==> src/rtl/seg7_scan_ctrl.sv <==
// seg7_scan_ctrl: scan controller for an 8-digit multiplexed seven-segment display.
// Steps the digit select CIn through the enabled digits of dig_mask, one slot of
// DIV cycles per digit. The first BLANK cycles of every slot are blanked, which
// suppresses ghosting while the upstream mux settles on the new digit.
//   clk, rst_n  : clock, asynchronous active-low reset
//   en          : scan enable; low blanks the outputs and restarts the scan
//   dig_mask    : per-digit display enable, sampled only on slot-start edges
//   seg_in      : segment pattern from the upstream mux (combinational from CIn)
//   CIn         : registered digit select to the upstream mux
//   seg_out     : active-high segment drive
//   an_n        : active-low one-hot digit anodes
//   frame_done  : one-cycle pulse on the first cycle of each scan wrap
module seg7_scan_ctrl #(
  parameter int unsigned DIV   = 1000,
  parameter int unsigned BLANK = 16
) (
  input  logic       clk,
  input  logic       rst_n,
  input  logic       en,
  input  logic [7:0] dig_mask,
  input  logic [6:0] seg_in,
  output logic [2:0] CIn,
  output logic [6:0] seg_out,
  output logic [7:0] an_n,
  output logic       frame_done
);

  localparam int unsigned CW = 16;

  logic [CW-1:0] r_cnt;
  logic          r_restart;  // first enabled edge begins a slot at once
  logic          r_first;    // next successful search starts at digit 0
  logic          r_active;   // current slot has a digit selected

  logic          w_slot_start;
  logic [2:0]    w_base;
  logic [2:0]    w_idx;
  logic [2:0]    w_pick;
  logic          w_found;
  logic          w_wrap;
  logic [CW-1:0] w_cnt_nxt;
  logic [2:0]    w_cin_nxt;
  logic          w_act_nxt;
  logic          w_show;

  // Next-digit search and next-state values for the coming edge.
  always_comb begin
    w_slot_start = r_restart || (r_cnt == CW'(DIV - 1));
    w_base       = r_first ? 3'd0 : CIn + 3'd1;
    w_idx        = w_base;
    w_pick       = w_base;
    w_found      = 1'b0;
    for (int i = 0; i < 8; i++) begin
      w_idx = w_base + 3'(i);
      if (!w_found && dig_mask[w_idx]) begin
        w_pick  = w_idx;
        w_found = 1'b1;
      end
    end
    w_wrap    = r_first || (w_pick <= CIn);
    w_cnt_nxt = w_slot_start ? '0 : r_cnt + CW'(1);
    w_cin_nxt = (w_slot_start && w_found) ? w_pick : CIn;
    w_act_nxt = w_slot_start ? w_found : r_active;
    // Slot position >= BLANK >= 1 guarantees seg_in was sampled with the new CIn.
    w_show    = w_act_nxt && (w_cnt_nxt >= CW'(BLANK));
  end

  // Scan state and registered outputs.
  always_ff @(posedge clk or negedge rst_n) begin
    if (!rst_n) begin
      r_cnt      <= '0;
      r_restart  <= 1'b1;
      r_first    <= 1'b1;
      r_active   <= 1'b0;
      CIn        <= 3'd0;
      seg_out    <= 7'h00;
      an_n       <= 8'hFF;
      frame_done <= 1'b0;
    end else if (!en) begin
      r_cnt      <= '0;
      r_restart  <= 1'b1;
      r_first    <= 1'b1;
      r_active   <= 1'b0;
      CIn        <= 3'd0;
      seg_out    <= 7'h00;
      an_n       <= 8'hFF;
      frame_done <= 1'b0;
    end else begin
      r_cnt    <= w_cnt_nxt;
      CIn      <= w_cin_nxt;
      r_active <= w_act_nxt;
      if (w_slot_start) begin
        r_restart <= 1'b0;
        if (w_found) begin
          r_first <= 1'b0;
        end
      end
      frame_done <= w_slot_start && w_found && w_wrap;
      an_n       <= w_show ? ~(8'b1 << w_cin_nxt) : 8'hFF;
      seg_out    <= w_show ? seg_in : 7'h00;
    end
  end

endmodule

==> config.mk <==
export PLATFORM = ihp-sg13g2
export DESIGN_NAME = seg7_scan_ctrl
export DESIGN_NICKNAME = d
export VERILOG_FILES = /design/src/rtl/seg7_scan_ctrl.sv
export SDC_FILE = /design/constraint.sdc
export NUM_CORES = 1
export LEC_CHECK = 0
export BUFFER_PORTS_ARGS = -buffer_cell sg13g2_buf_4
export CAP_MARGIN = 20
export CORE_MARGIN = 20
export CORE_UTILIZATION = 52
export DETAILED_ROUTE_END_ITERATION = 8
export PLACE_DENSITY = 0.73
export SLEW_MARGIN = 20
export SYNTH_ARGS = -nofsm -noshare
export SYNTH_HDL_FRONTEND = slang
export SYNTH_SLANG_ARGS = --single-unit
==> constraint.sdc <==
create_clock -name clk -period 2.3 [get_ports clk]
set_input_delay 0.115 -clock clk [delete_from_list [all_inputs] [get_ports clk]]
set_output_delay 0.115 -clock clk [all_outputs]
set_load 0.005 [all_outputs]
==> impl_metrics.csv, run 1 <==
group,metric,value,unit
status,status,"finished clean",
power,leakagePower,244,nW
global_route,grt_max_degree,9,
floorplanning,die_x,138,µm
logic_synthesis,synth_ff_type,"dfrbpq_1",
timing,drv_fanout,0,
timing,period_share,92.9,%
worst_hold_path,min_path_type,"primary input to flop",
timing,max-slew-margin-rel,89.3,%
timing,setup_viol,0,
clock_tree,clock_sinks,38,
route,viasPerCell,6.51,
clock_tree,cts_root_buf,"buf_4",
timing,tns,0,ns
floorplanning,placeableCoreArea,0.00925,mm²
clock_tree,numCtsBuffers,9,
clock_tree,cts.clk_slew.worst_paths,0.04,ns
cells_and_area,nets,416,
clock_tree,tritoncts,"built",
placed_design,hpwl,7.57,mm
power,p_per_area,273,mW/mm²
placed_design,dp.cells,376,
critical_path,crit_type,"flop to flop",
global_route,grt_usage,6.61,%
route,drtIter0Drc,140,
power,ir_drop,2.30,mV
critical_path,cp-end-kind,"flop",
floorplanning,row_count,25,
logic_synthesis,yosysSeqAreaShare,37.0,%
floorplanning,initial_utilization,54.4,%
logic_synthesis,yosysTopAreaCellShare,37.0,%
logic_synthesis,yosys.cell_count.top_type,"dfrbpq_1",
logic_synthesis,yosysUniqueCellTypes,32,
clock_tree,htree_levels,3,
timing,finalMaxSlewViolations,0,
cells_and_area,diodes,0,
timing,fin_worst_skew,0.00345,ns
logic_synthesis,ys_top_cells_by_count,"dfrbpq_1, nor2_1, nand2_1",
timing,fin_crit,2.14,ns
floorplanning,io_pins,37,
route,wire_per_inst,23.7,µm
route,wl,9.42,mm
logic_synthesis,yosysTopAreaCell,"dfrbpq_1",
logic_synthesis,synth_area_leaders,"dfrbpq_1, mux2_1, nor2_1",
clock_tree,cts_buffer_depth,2,
global_route,grt_overflow_total,0,
route,dr_total_vias,2589,
timing,rsz0062_at_grt,"no",
global_route,antenna_found_initial,0,
route,dr.pass1.iters,4,
critical_path,critical_path.max_fanout,8,
floorplanning,dieArea,0.0191,mm²
global_route,grt_pass1_vias,2522,
logic_synthesis,yosys_register_bits,38,
timing,hold_violations,0,
logic_synthesis,ys_warn_count,1,
critical_path,worst_ep_arrival_time,2.21,ns
global_route,grt_first_pass_wirelength,14.8,mm
critical_path,start_kind,"flop",
cells_and_area,layout-drive-gt1-share,14.3,%
logic_synthesis,syn_area,0.00503,mm²
route,route.antenna.remaining_nets,0,
placed_design,place_congestion,0.516,
timing,worst_slew_pin_slew,0.268,ns
floorplanning,tapcell.inserted,0,
route,drc_errors,0,
timing,clock.fmax,0.468,GHz
logic_synthesis,avgSynthCellArea,15.4,µm²
logic_synthesis,syn_inst,326,
critical_path,cp.required,2.37,ns
logic_synthesis,syn_nets,344,
cells_and_area,area_growth,15.7,%
floorplanning,die_h,138,µm
flow_run,maxCapViolations,0,
cells_and_area,finalNonFillerCells,398,
clock_tree,clock_latency,0.22,ns
power,total_power,0.00159,W
placed_design,io_buffers,36,
path summary, 6_finish.rpt:
kind / to / slack (ns) / cells past startpoint / start
hold / removal: seg_out[6] / 0.04 / 2 / seg_in[6]
setup reg to reg: an_n[4] / 0.16 / 12 / r_first
max in group asynchronous: an_n[5] / 1.71 / 3 / rst_n
hold reg to reg: r_active / 0.30 / 2 / r_active
setup / recovery: an_n[4] / 0.16 / 12 / r_first
min in group asynchronous: r_cnt[5] / 0.10 / 1 / rst_n
sequential cells by signal, indices dropped and copies added, names as in the netlist:
register	flops
CIn	3
an_n	8
frame_done	1
r_active	1
r_cnt	16
r_first	1
r_restart	1
seg_out	7
per-stage QoR:
stage | hold WS [ns] | setup WS (ns) | area (µm²) | util (%)
global route | 0.0169 | 0.0180 | 5820 | 62.9
finish | 0.0405 | 0.163 | 5820 | 62.9
CTS | 0.0310 | 0.0780 | 5710 | 61.7
floorplan | 0.198 | 0.390 | 5030 | -
detailed placement | 0.230 | 0.0919 | 5550 | 60.0
global placement | 0.228 | 0.121 | 5550 | 60.0
logic make-up (layout without fill, tap and decap cells):
| family | count (synthesis) | count (layout) | share of synthesized area (%) |
|---|---|---|---|
| simple gates | 162 | 162 | 30.1 |
| compound gates | 50 | 50 | 10.6 |
| flops | 38 | 38 | 37.0 |
| buf+inv | 32 | 104 | 5.99 |
| mux | 27 | 27 | 11.4 |
| xor+xnor | 17 | 17 | 4.91 |
layer usage:
layer   GRT usage, %  wire, µm  share of wire (%)  up-vias
Metal5             0        11               0.12        -
Metal4             0       276                2.9        2
Metal3          11.3      4480                 48       63
Metal2          15.6      4650                 49     1185
Metal1             -         -                  -     1339
report_power, final:
group / switching, W / internal (W) / total, W
sequential: 0.0000104 / 0.000907 / 0.000918
clock: 0.000138 / 0.000146 / 0.000283
combinational: 0.000207 / 0.000179 / 0.000387
total: 0.000355 / 0.00123 / 0.00159
layout make-up:
type                            count  area, µm²
Sequential cell                    38       1860
Inverter                           19        103
Multi-Input combinational cell    256       2880
Timing Repair Buffer               74        833
Clock buffer                        9        131
Fill cell                         506       3430
Clock inverter                      2       10.9
placed cells by master (no fill, tap or decap), types with 10 or more instances in the layout:
master	instances
o21ai_1	17
mux2_1	21
dfrbpq_1	37
nand2_1	25
buf_1	32
nor2_1	31
buf_4	48
a21oi_1	11
inv_1	21
and2_1	22
nand4_1	11
nor2b_1	10
timing repair:
action | in CTS | in global routing
hold buffers | 1 | 0
resized for setup | 0 | 4
setup buffers | 0 | 10
endpoints found under the hold margin | 1 | 0
setup endpoints to repair | 0 | 10
worst max-delay path, stage by stage, from the launching register on:
cell      delay, ns
dfrbpq_2       0.23
nor2b_2        0.22
buf_1          0.13
buf_1          0.08
mux2_1         0.17
mux4_1         0.24
inv_1          0.09
and3_1         0.15
a22oi_1        0.11
buf_1          0.14
or3_1          0.16
and3_1         0.13
a221oi_1       0.16
Note: power is estimated with default switching activity, not from simulation.
==> run 2: changes to the inputs <==
Settings changed: ABC_AREA set to 1, PLACE_DENSITY 0.73 to 0.75.
==> impl_metrics.csv, run 2 <==
group,metric,value,unit
cells_and_area,diodes,0,
cells_and_area,largest_register_ffs,16,
floorplanning,initial_utilization,54.2,%
global_route,grt_first_pass_wirelength,12.3,mm
logic_synthesis,ys_top_cells_by_count,"nand2_1, nor2_1, dfrbpq_1",
critical_path,critical_path.max_fanout,7,
timing,final.setup.worst_slack,0.244,ns
critical_path,critPathMaxStageDelay,0.27,ns
logic_synthesis,yosysTopAreaCellShare,44.1,%
cells_and_area,fill_cells,465,
logic_synthesis,yosys_register_bits,38,
logic_synthesis,ys_warn_count,1,
status,status,"finished clean",
timing,max-slew-margin-rel,90.9,%
logic_synthesis,yosysUniqueCellTypes,26,
critical_path,worstPathCellList,"inv_2 -> nand2_1 -> nand3_1 -> nand2_1 -> nand3_1 -> nand2_1 -> o21ai_1 -> nor3_2 -> nand2_1 -> nor2b_1 -> nand2_1 -> nand2_2 -> inv_4 -> nand2_2 -> o21ai_1 -> nand2_2 -> buf_1 -> nor2b_1",
placed_design,hpwl,6.09,mm
critical_path,worst_ep_arrival_time,2.17,ns
critical_path,r2r_end,"seg_out[5]",
logic_synthesis,synth_ff_type,"dfrbpq_1",
logic_synthesis,yosysSeqAreaShare,44.1,%
route,viasPerCell,5.72,
floorplanning,die_x,130,µm
cells_and_area,nets,394,
timing,period_share,89.4,%
cells_and_area,final_cell_mix,"nand2_1, buf_4, nor2_1",
flow_run,maxCapViolations,0,
timing,worst_slew_pin_slew,0.229,ns
route,wl,7.46,mm
clock_tree,numCtsBuffers,9,
floorplanning,placeableCoreArea,0.00780,mm²
global_route,antenna_found_initial,0,
logic_synthesis,synth_area_leaders,"dfrbpq_1, nand2_1, nor2_1",
timing,clock.fmax,0.486,GHz
route,drtIter0Drc,71,
logic_synthesis,yosys.cell_count.top_type,"nand2_1",
logic_synthesis,synth-compound-area-share,6.61,%
cells_and_area,area_growth,17.5,%
critical_path,cp.required,2.41,ns
logic_synthesis,synth_xor_area_share,1.72,%
critical_path,path_buf_inv,3,
critical_path,start_kind,"flop",
power,p_per_area,303,mW/mm²
route,dr.pass1.iters,4,
floorplanning,dieArea,0.0169,mm²
critical_path,crit_family,"simple AND/OR/NAND/NOR gates",
placed_design,io_buffers,36,
floorplanning,row_count,23,
clock_tree,clock_sinks,38,
critical_path,setup.worst_path.end,"seg_out[5]",
timing,setup_viol,0,
floorplanning,tapcell.inserted,0,
route,wl_metal4,132,µm
clock_tree,htree_levels,3,
placed_design,dp_slack,0.166,ns
clock_tree,clock_latency,0.23,ns
cells_and_area,register_area,0.00186,mm²
critical_path,reg2reg_from,"CIn[1]",
global_route,grt_usage,6.29,%
timing,fin_crit,2.06,ns
clock_tree,tritoncts,"built",
placed_design,place_congestion,0.522,
floorplanning,die_h,130,µm
timing,holdWs,0.0335,ns
power,leakagePower,195,nW
cells_and_area,largestRegisters,"r_cnt (16), an_n (8), seg_out (7)",
critical_path,cp-end-kind,"flop",
timing,finalMaxSlewViolations,0,
critical_path,crit_type,"flop to flop",
timing,hold_violations,0,
critical_path,rr_worst_depth,18,
cells_and_area,mostFrequentLayoutCell,"nand2_1",
critical_path,crit_slowest_cell,"dfrbpq_1",
logic_synthesis,syn_inst,318,
cells_and_area,max_flop_register,"r_cnt",
logic_synthesis,yosys.area_share.simple,40.6,%
route,dr_total_vias,2150,
timing,fin_worst_skew,0.00580,ns
route,route.antenna.remaining_nets,0,
clock_tree,cts_root_buf,"buf_4",
power,ir_drop,3.57,mV
critical_path,crit_top_cell,"nand2_1",
clock_tree,cts.clk_slew.worst_paths,0.04,ns
critical_path,worst-r2r-setup-slack,0.24,ns
route,wire_per_inst,19.8,µm
critical_path,cp.depth,18,
clock_tree,cts_buffer_depth,2,
critical_path,startpoint,"CIn[1]",
logic_synthesis,avgSynthCellArea,13.3,µm²
logic_synthesis,yosysTopAreaCell,"dfrbpq_1",
logic_synthesis,synth_comb_area_leader,"simple AND/OR/NAND/NOR gates",
logic_synthesis,syn_nets,336,
logic_synthesis,synthMuxAreaShare,0,%
cells_and_area,layout-drive-gt1-share,21.0,%
route,drt-metal2-wl,3.54,mm
global_route,grt_pass1_vias,2190,
route,drc_errors,0,
worst_hold_path,min_path_type,"primary input to flop",
global_route,grt_overflow_total,0,
logic_synthesis,syn_area,0.00423,mm²
route,route.metal3.wl,3.79,mm
floorplanning,io_pins,37,
timing,drv_fanout,0,
cells_and_area,multiInputGateArea,0.00207,mm²
global_route,grt_max_degree,9,
[run 2: area by class of cell]
class	count	share of cell area, %
clock buffers	9	2.63
clock inverters	2	0.219
multi-input cells	235	41.7
inverters	42	5.19
flip-flops and latches	38	37.5
repair buffers	50	12.8
[run 2: logic make-up (layout without fill, tap and decap cells)]
family / after synthesis / in the layout
XOR/XNOR: 5 / 5
AO/OA/AOI/OAI: 29 / 29
AND/OR/NAND/NOR: 201 / 201
buffers and inverters: 45 / 103
flip-flops: 38 / 38
[run 2: worst reg2reg max path, stage by stage (launching register included)]
cell and delay [ns]:
dfrbpq_1 0.27, inv_2 0.06, nand2_1 0.05, nand3_1 0.20, nand2_1 0.11, nand3_1 0.09
nand2_1 0.09, o21ai_1 0.12, nor3_2 0.14, nand2_1 0.10, nor2b_1 0.09, nand2_1 0.10
nand2_2 0.07, inv_4 0.05, nand2_2 0.04, o21ai_1 0.08, nand2_2 0.05, buf_1 0.16
nor2b_1 0.06
[run 2: what timing repair did]
item | 4_1_cts | 5_1_grt
setup endpoints to repair | 0 | 5
hold buffers | 1 | 0
endpoints found under the hold margin | 1 | 0
resized for setup | 0 | 2
setup buffers | 0 | 2
[run 2: through the flow]
step | utilization (%) | instance area [µm²] | std cells | TNS [ns] | power, W
2_1_floorplan | - | 4230 | 318 | 0 | 0.00114
5_1_grt | 63.6 | 4970 | 376 | -0.00405 | 0.00157
4_1_cts | 63.4 | 4950 | 374 | 0 | 0.00151
6_report | 63.6 | 4970 | 376 | 0 | 0.00151
3_3_place_gp | 61.4 | 4790 | 362 | 0 | 0.00122
3_5_place_dp | 61.4 | 4790 | 362 | 0 | 0.00122
[run 2: report_power, final]
part | total, W | internal, W | switching [W]
Clock | 0.000286 | 0.000146 | 0.000140
Combinational | 0.000300 | 0.000113 | 0.000187
Sequential | 0.000921 | 0.000909 | 0.0000117
[run 2: layer usage]
metal   global-route usage [%]  up-vias  share of wire [%]
Metal5                       0        -                  0
Metal1                       -     1158                  -
Metal2                    14.3      957                 47
Metal3                    11.2       35                 51
Metal4                       0        0                1.8
[run 2: how the worst min path moves through the flow]
stage	startpoint	to	slack (ns)	cells past startpoint
after global routing	seg_in[0]	seg_out[0]	0.01	2
after floorplan	en	r_restart	0.20	1
after global placement	en	r_restart	0.22	1
final	seg_in[0]	seg_out[0]	0.03	2
after CTS	seg_in[3]	seg_out[3]	0.03	2
after detailed placement	en	r_restart	0.22	1
==> run 3: changes to the inputs <==
Settings changed: CORE_UTILIZATION 52 to 23, PLACE_DENSITY 0.75 to not set.
==> impl_metrics.csv, run 3 (synthesis gave the netlist of run 2 again) <==
group,metric,value,unit
placed_design,place_congestion,0.478,
flow_run,maxCapViolations,0,
route,route.antenna.remaining_nets,0,
clock_tree,clock_latency,0.22,ns
critical_path,cp.required,2.39,ns
route,dr.pass1.iters,4,
route,wire_per_inst,21.1,µm
clock_tree,tritoncts,"built",
global_route,grt_first_pass_wirelength,13.0,mm
route,wl,7.99,mm
route,wl_metal4,297,µm
critical_path,crit_type,"flop to flop",
critical_path,path_buf_inv,1,
floorplanning,initial_utilization,23.6,%
power,p_per_area,304,mW/mm²
floorplanning,dieArea,0.0308,mm²
route,dr_total_vias,2195,
cells_and_area,largestRegisters,"r_cnt (16), an_n (8), seg_out (7)",
cells_and_area,utilization,27.8,%
cells_and_area,final_cell_mix,"nand2_1, buf_4, nor2_1",
cells_and_area,fill_cells,1236,
floorplanning,placeableCoreArea,0.0179,mm²
power,leakagePower,826,nW
timing,worst_slew_pin_slew,0.232,ns
timing,hold_violations,0,
floorplanning,row_count,35,
floorplanning,die_h,176,µm
cells_and_area,max_flop_register,"r_cnt",
critical_path,crit_family,"simple AND/OR/NAND/NOR gates",
global_route,grt_usage,3.63,%
placed_design,hpwl,6.51,mm
global_route,grt_max_degree,9,
route,drt-metal2-wl,4.47,mm
worst_hold_path,min_path_type,"primary input to flop",
clock_tree,cts.clk_slew.worst_paths,0.04,ns
critical_path,worstPathCellList,"buf_1 -> nand2_2 -> nor2_2 -> nand2_1 -> nand3_1 -> nand2_1 -> o21ai_1 -> nor3_2 -> a21oi_1 -> nand2_1 -> a21oi_1 -> nand2_1 -> nand2_1 -> nand3_1 -> nand2_2 -> nand2_1 -> nor2b_1",
critical_path,start_kind,"flop",
timing,finalMaxSlewViolations,0,
clock_tree,cts_buffer_depth,2,
timing,fin_crit,2.13,ns
status,status,"finished clean",
timing,fin_worst_skew,0.00561,ns
route,drtIter0Drc,122,
global_route,grt_pass1_vias,2153,
timing,period_share,92.5,%
cells_and_area,diodes,0,
global_route,grt_overflow_total,0,
clock_tree,clock_sinks,38,
timing,drv_fanout,0,
critical_path,critPathMaxStageDelay,0.23,ns
cells_and_area,layout-drive-gt1-share,21.2,%
critical_path,worst-r2r-setup-slack,0.17,ns
critical_path,crit_top_cell,"nand2_1",
floorplanning,io_pins,37,
timing,clock.fmax,0.470,GHz
global_route,antenna_found_initial,0,
critical_path,crit_slowest_cell,"dfrbpq_1",
timing,setup_viol,0,
cells_and_area,area_growth,17.9,%
timing,max-slew-margin-rel,90.7,%
placed_design,io_buffers,36,
critical_path,critical_path.max_fanout,8,
floorplanning,tapcell.inserted,0,
route,drc_errors,0,
cells_and_area,largest_register_ffs,16,
cells_and_area,nets,396,
clock_tree,numCtsBuffers,9,
route,viasPerCell,5.81,
power,total_power,0.00152,W
floorplanning,die_x,176,µm
power,ir_drop,2.30,mV
timing,holdWs,0.0467,ns
cells_and_area,mostFrequentLayoutCell,"nand2_1",
critical_path,worst_ep_arrival_time,2.22,ns
critical_path,cp-end-kind,"flop",
clock_tree,htree_levels,3,
route,route.metal3.wl,3.22,mm
clock_tree,cts_root_buf,"buf_4",
[run 3: cell count changes in the layout (fill, tap and decap cells not counted), sizes merged]
cell / previous run / this run
buf: 58 / 60
[run 3: final timing paths]
kind	start	endpoint	cells past startpoint
worst min register to register	r_cnt[0]	r_cnt[0]	1
min in group asynchronous	rst_n	r_cnt[15]	1
max in group asynchronous	rst_n	r_cnt[10]	3
worst min-delay path	seg_in[5]	seg_out[5]	2
worst max register to register	r_first	an_n[4]	17
worst max-delay path	r_first	an_n[4]	17
[run 3: area by class of cell]
class	count	area [µm²]	area share [%]
multi-input cells	235	2070	41.5
flip-flops and latches	38	1860	37.4
repair buffers	52	651	13.1
inverters	42	258	5.17
clock buffers	9	131	2.62
clock inverters	2	10.9	0.218
[run 3: layer usage]
metal | track usage, % | part of all wire, % | vias up
Metal2 | 9.52 | 56 | 976
Metal1 | - | - | 1166
Metal5 | 0 | 0 | -
Metal3 | 5.45 | 40 | 53
Metal4 | 0.0442 | 3.7 | 0
[run 3: what timing repair did]
item,in CTS,in global routing
resized for setup,0,2
hold buffers,1,0
endpoints found under the setup margin,0,8
setup buffers,0,5
hold endpoints to repair,1,0
[run 3: through the flow]
step | instances | setup TNS, ns | area (µm²) | worst slack [ns]
final | 378 | 0 | 4980 | 0.173
after global routing | 378 | -0.125 | 4980 | -0.0363
after CTS | 373 | 0 | 4940 | 0.146
after detailed placement | 361 | 0 | 4780 | 0.177
after global placement | 361 | 0 | 4780 | 0.214
after floorplan | 318 | 0 | 4230 | 0.572
[run 3: power breakdown]
| group | internal [W] | switching (W) |
|---|---|---|
| Sequential | 0.000909 | 0.0000127 |
| Combinational | 0.000115 | 0.000188 |
| Clock | 0.000146 | 0.000145 |
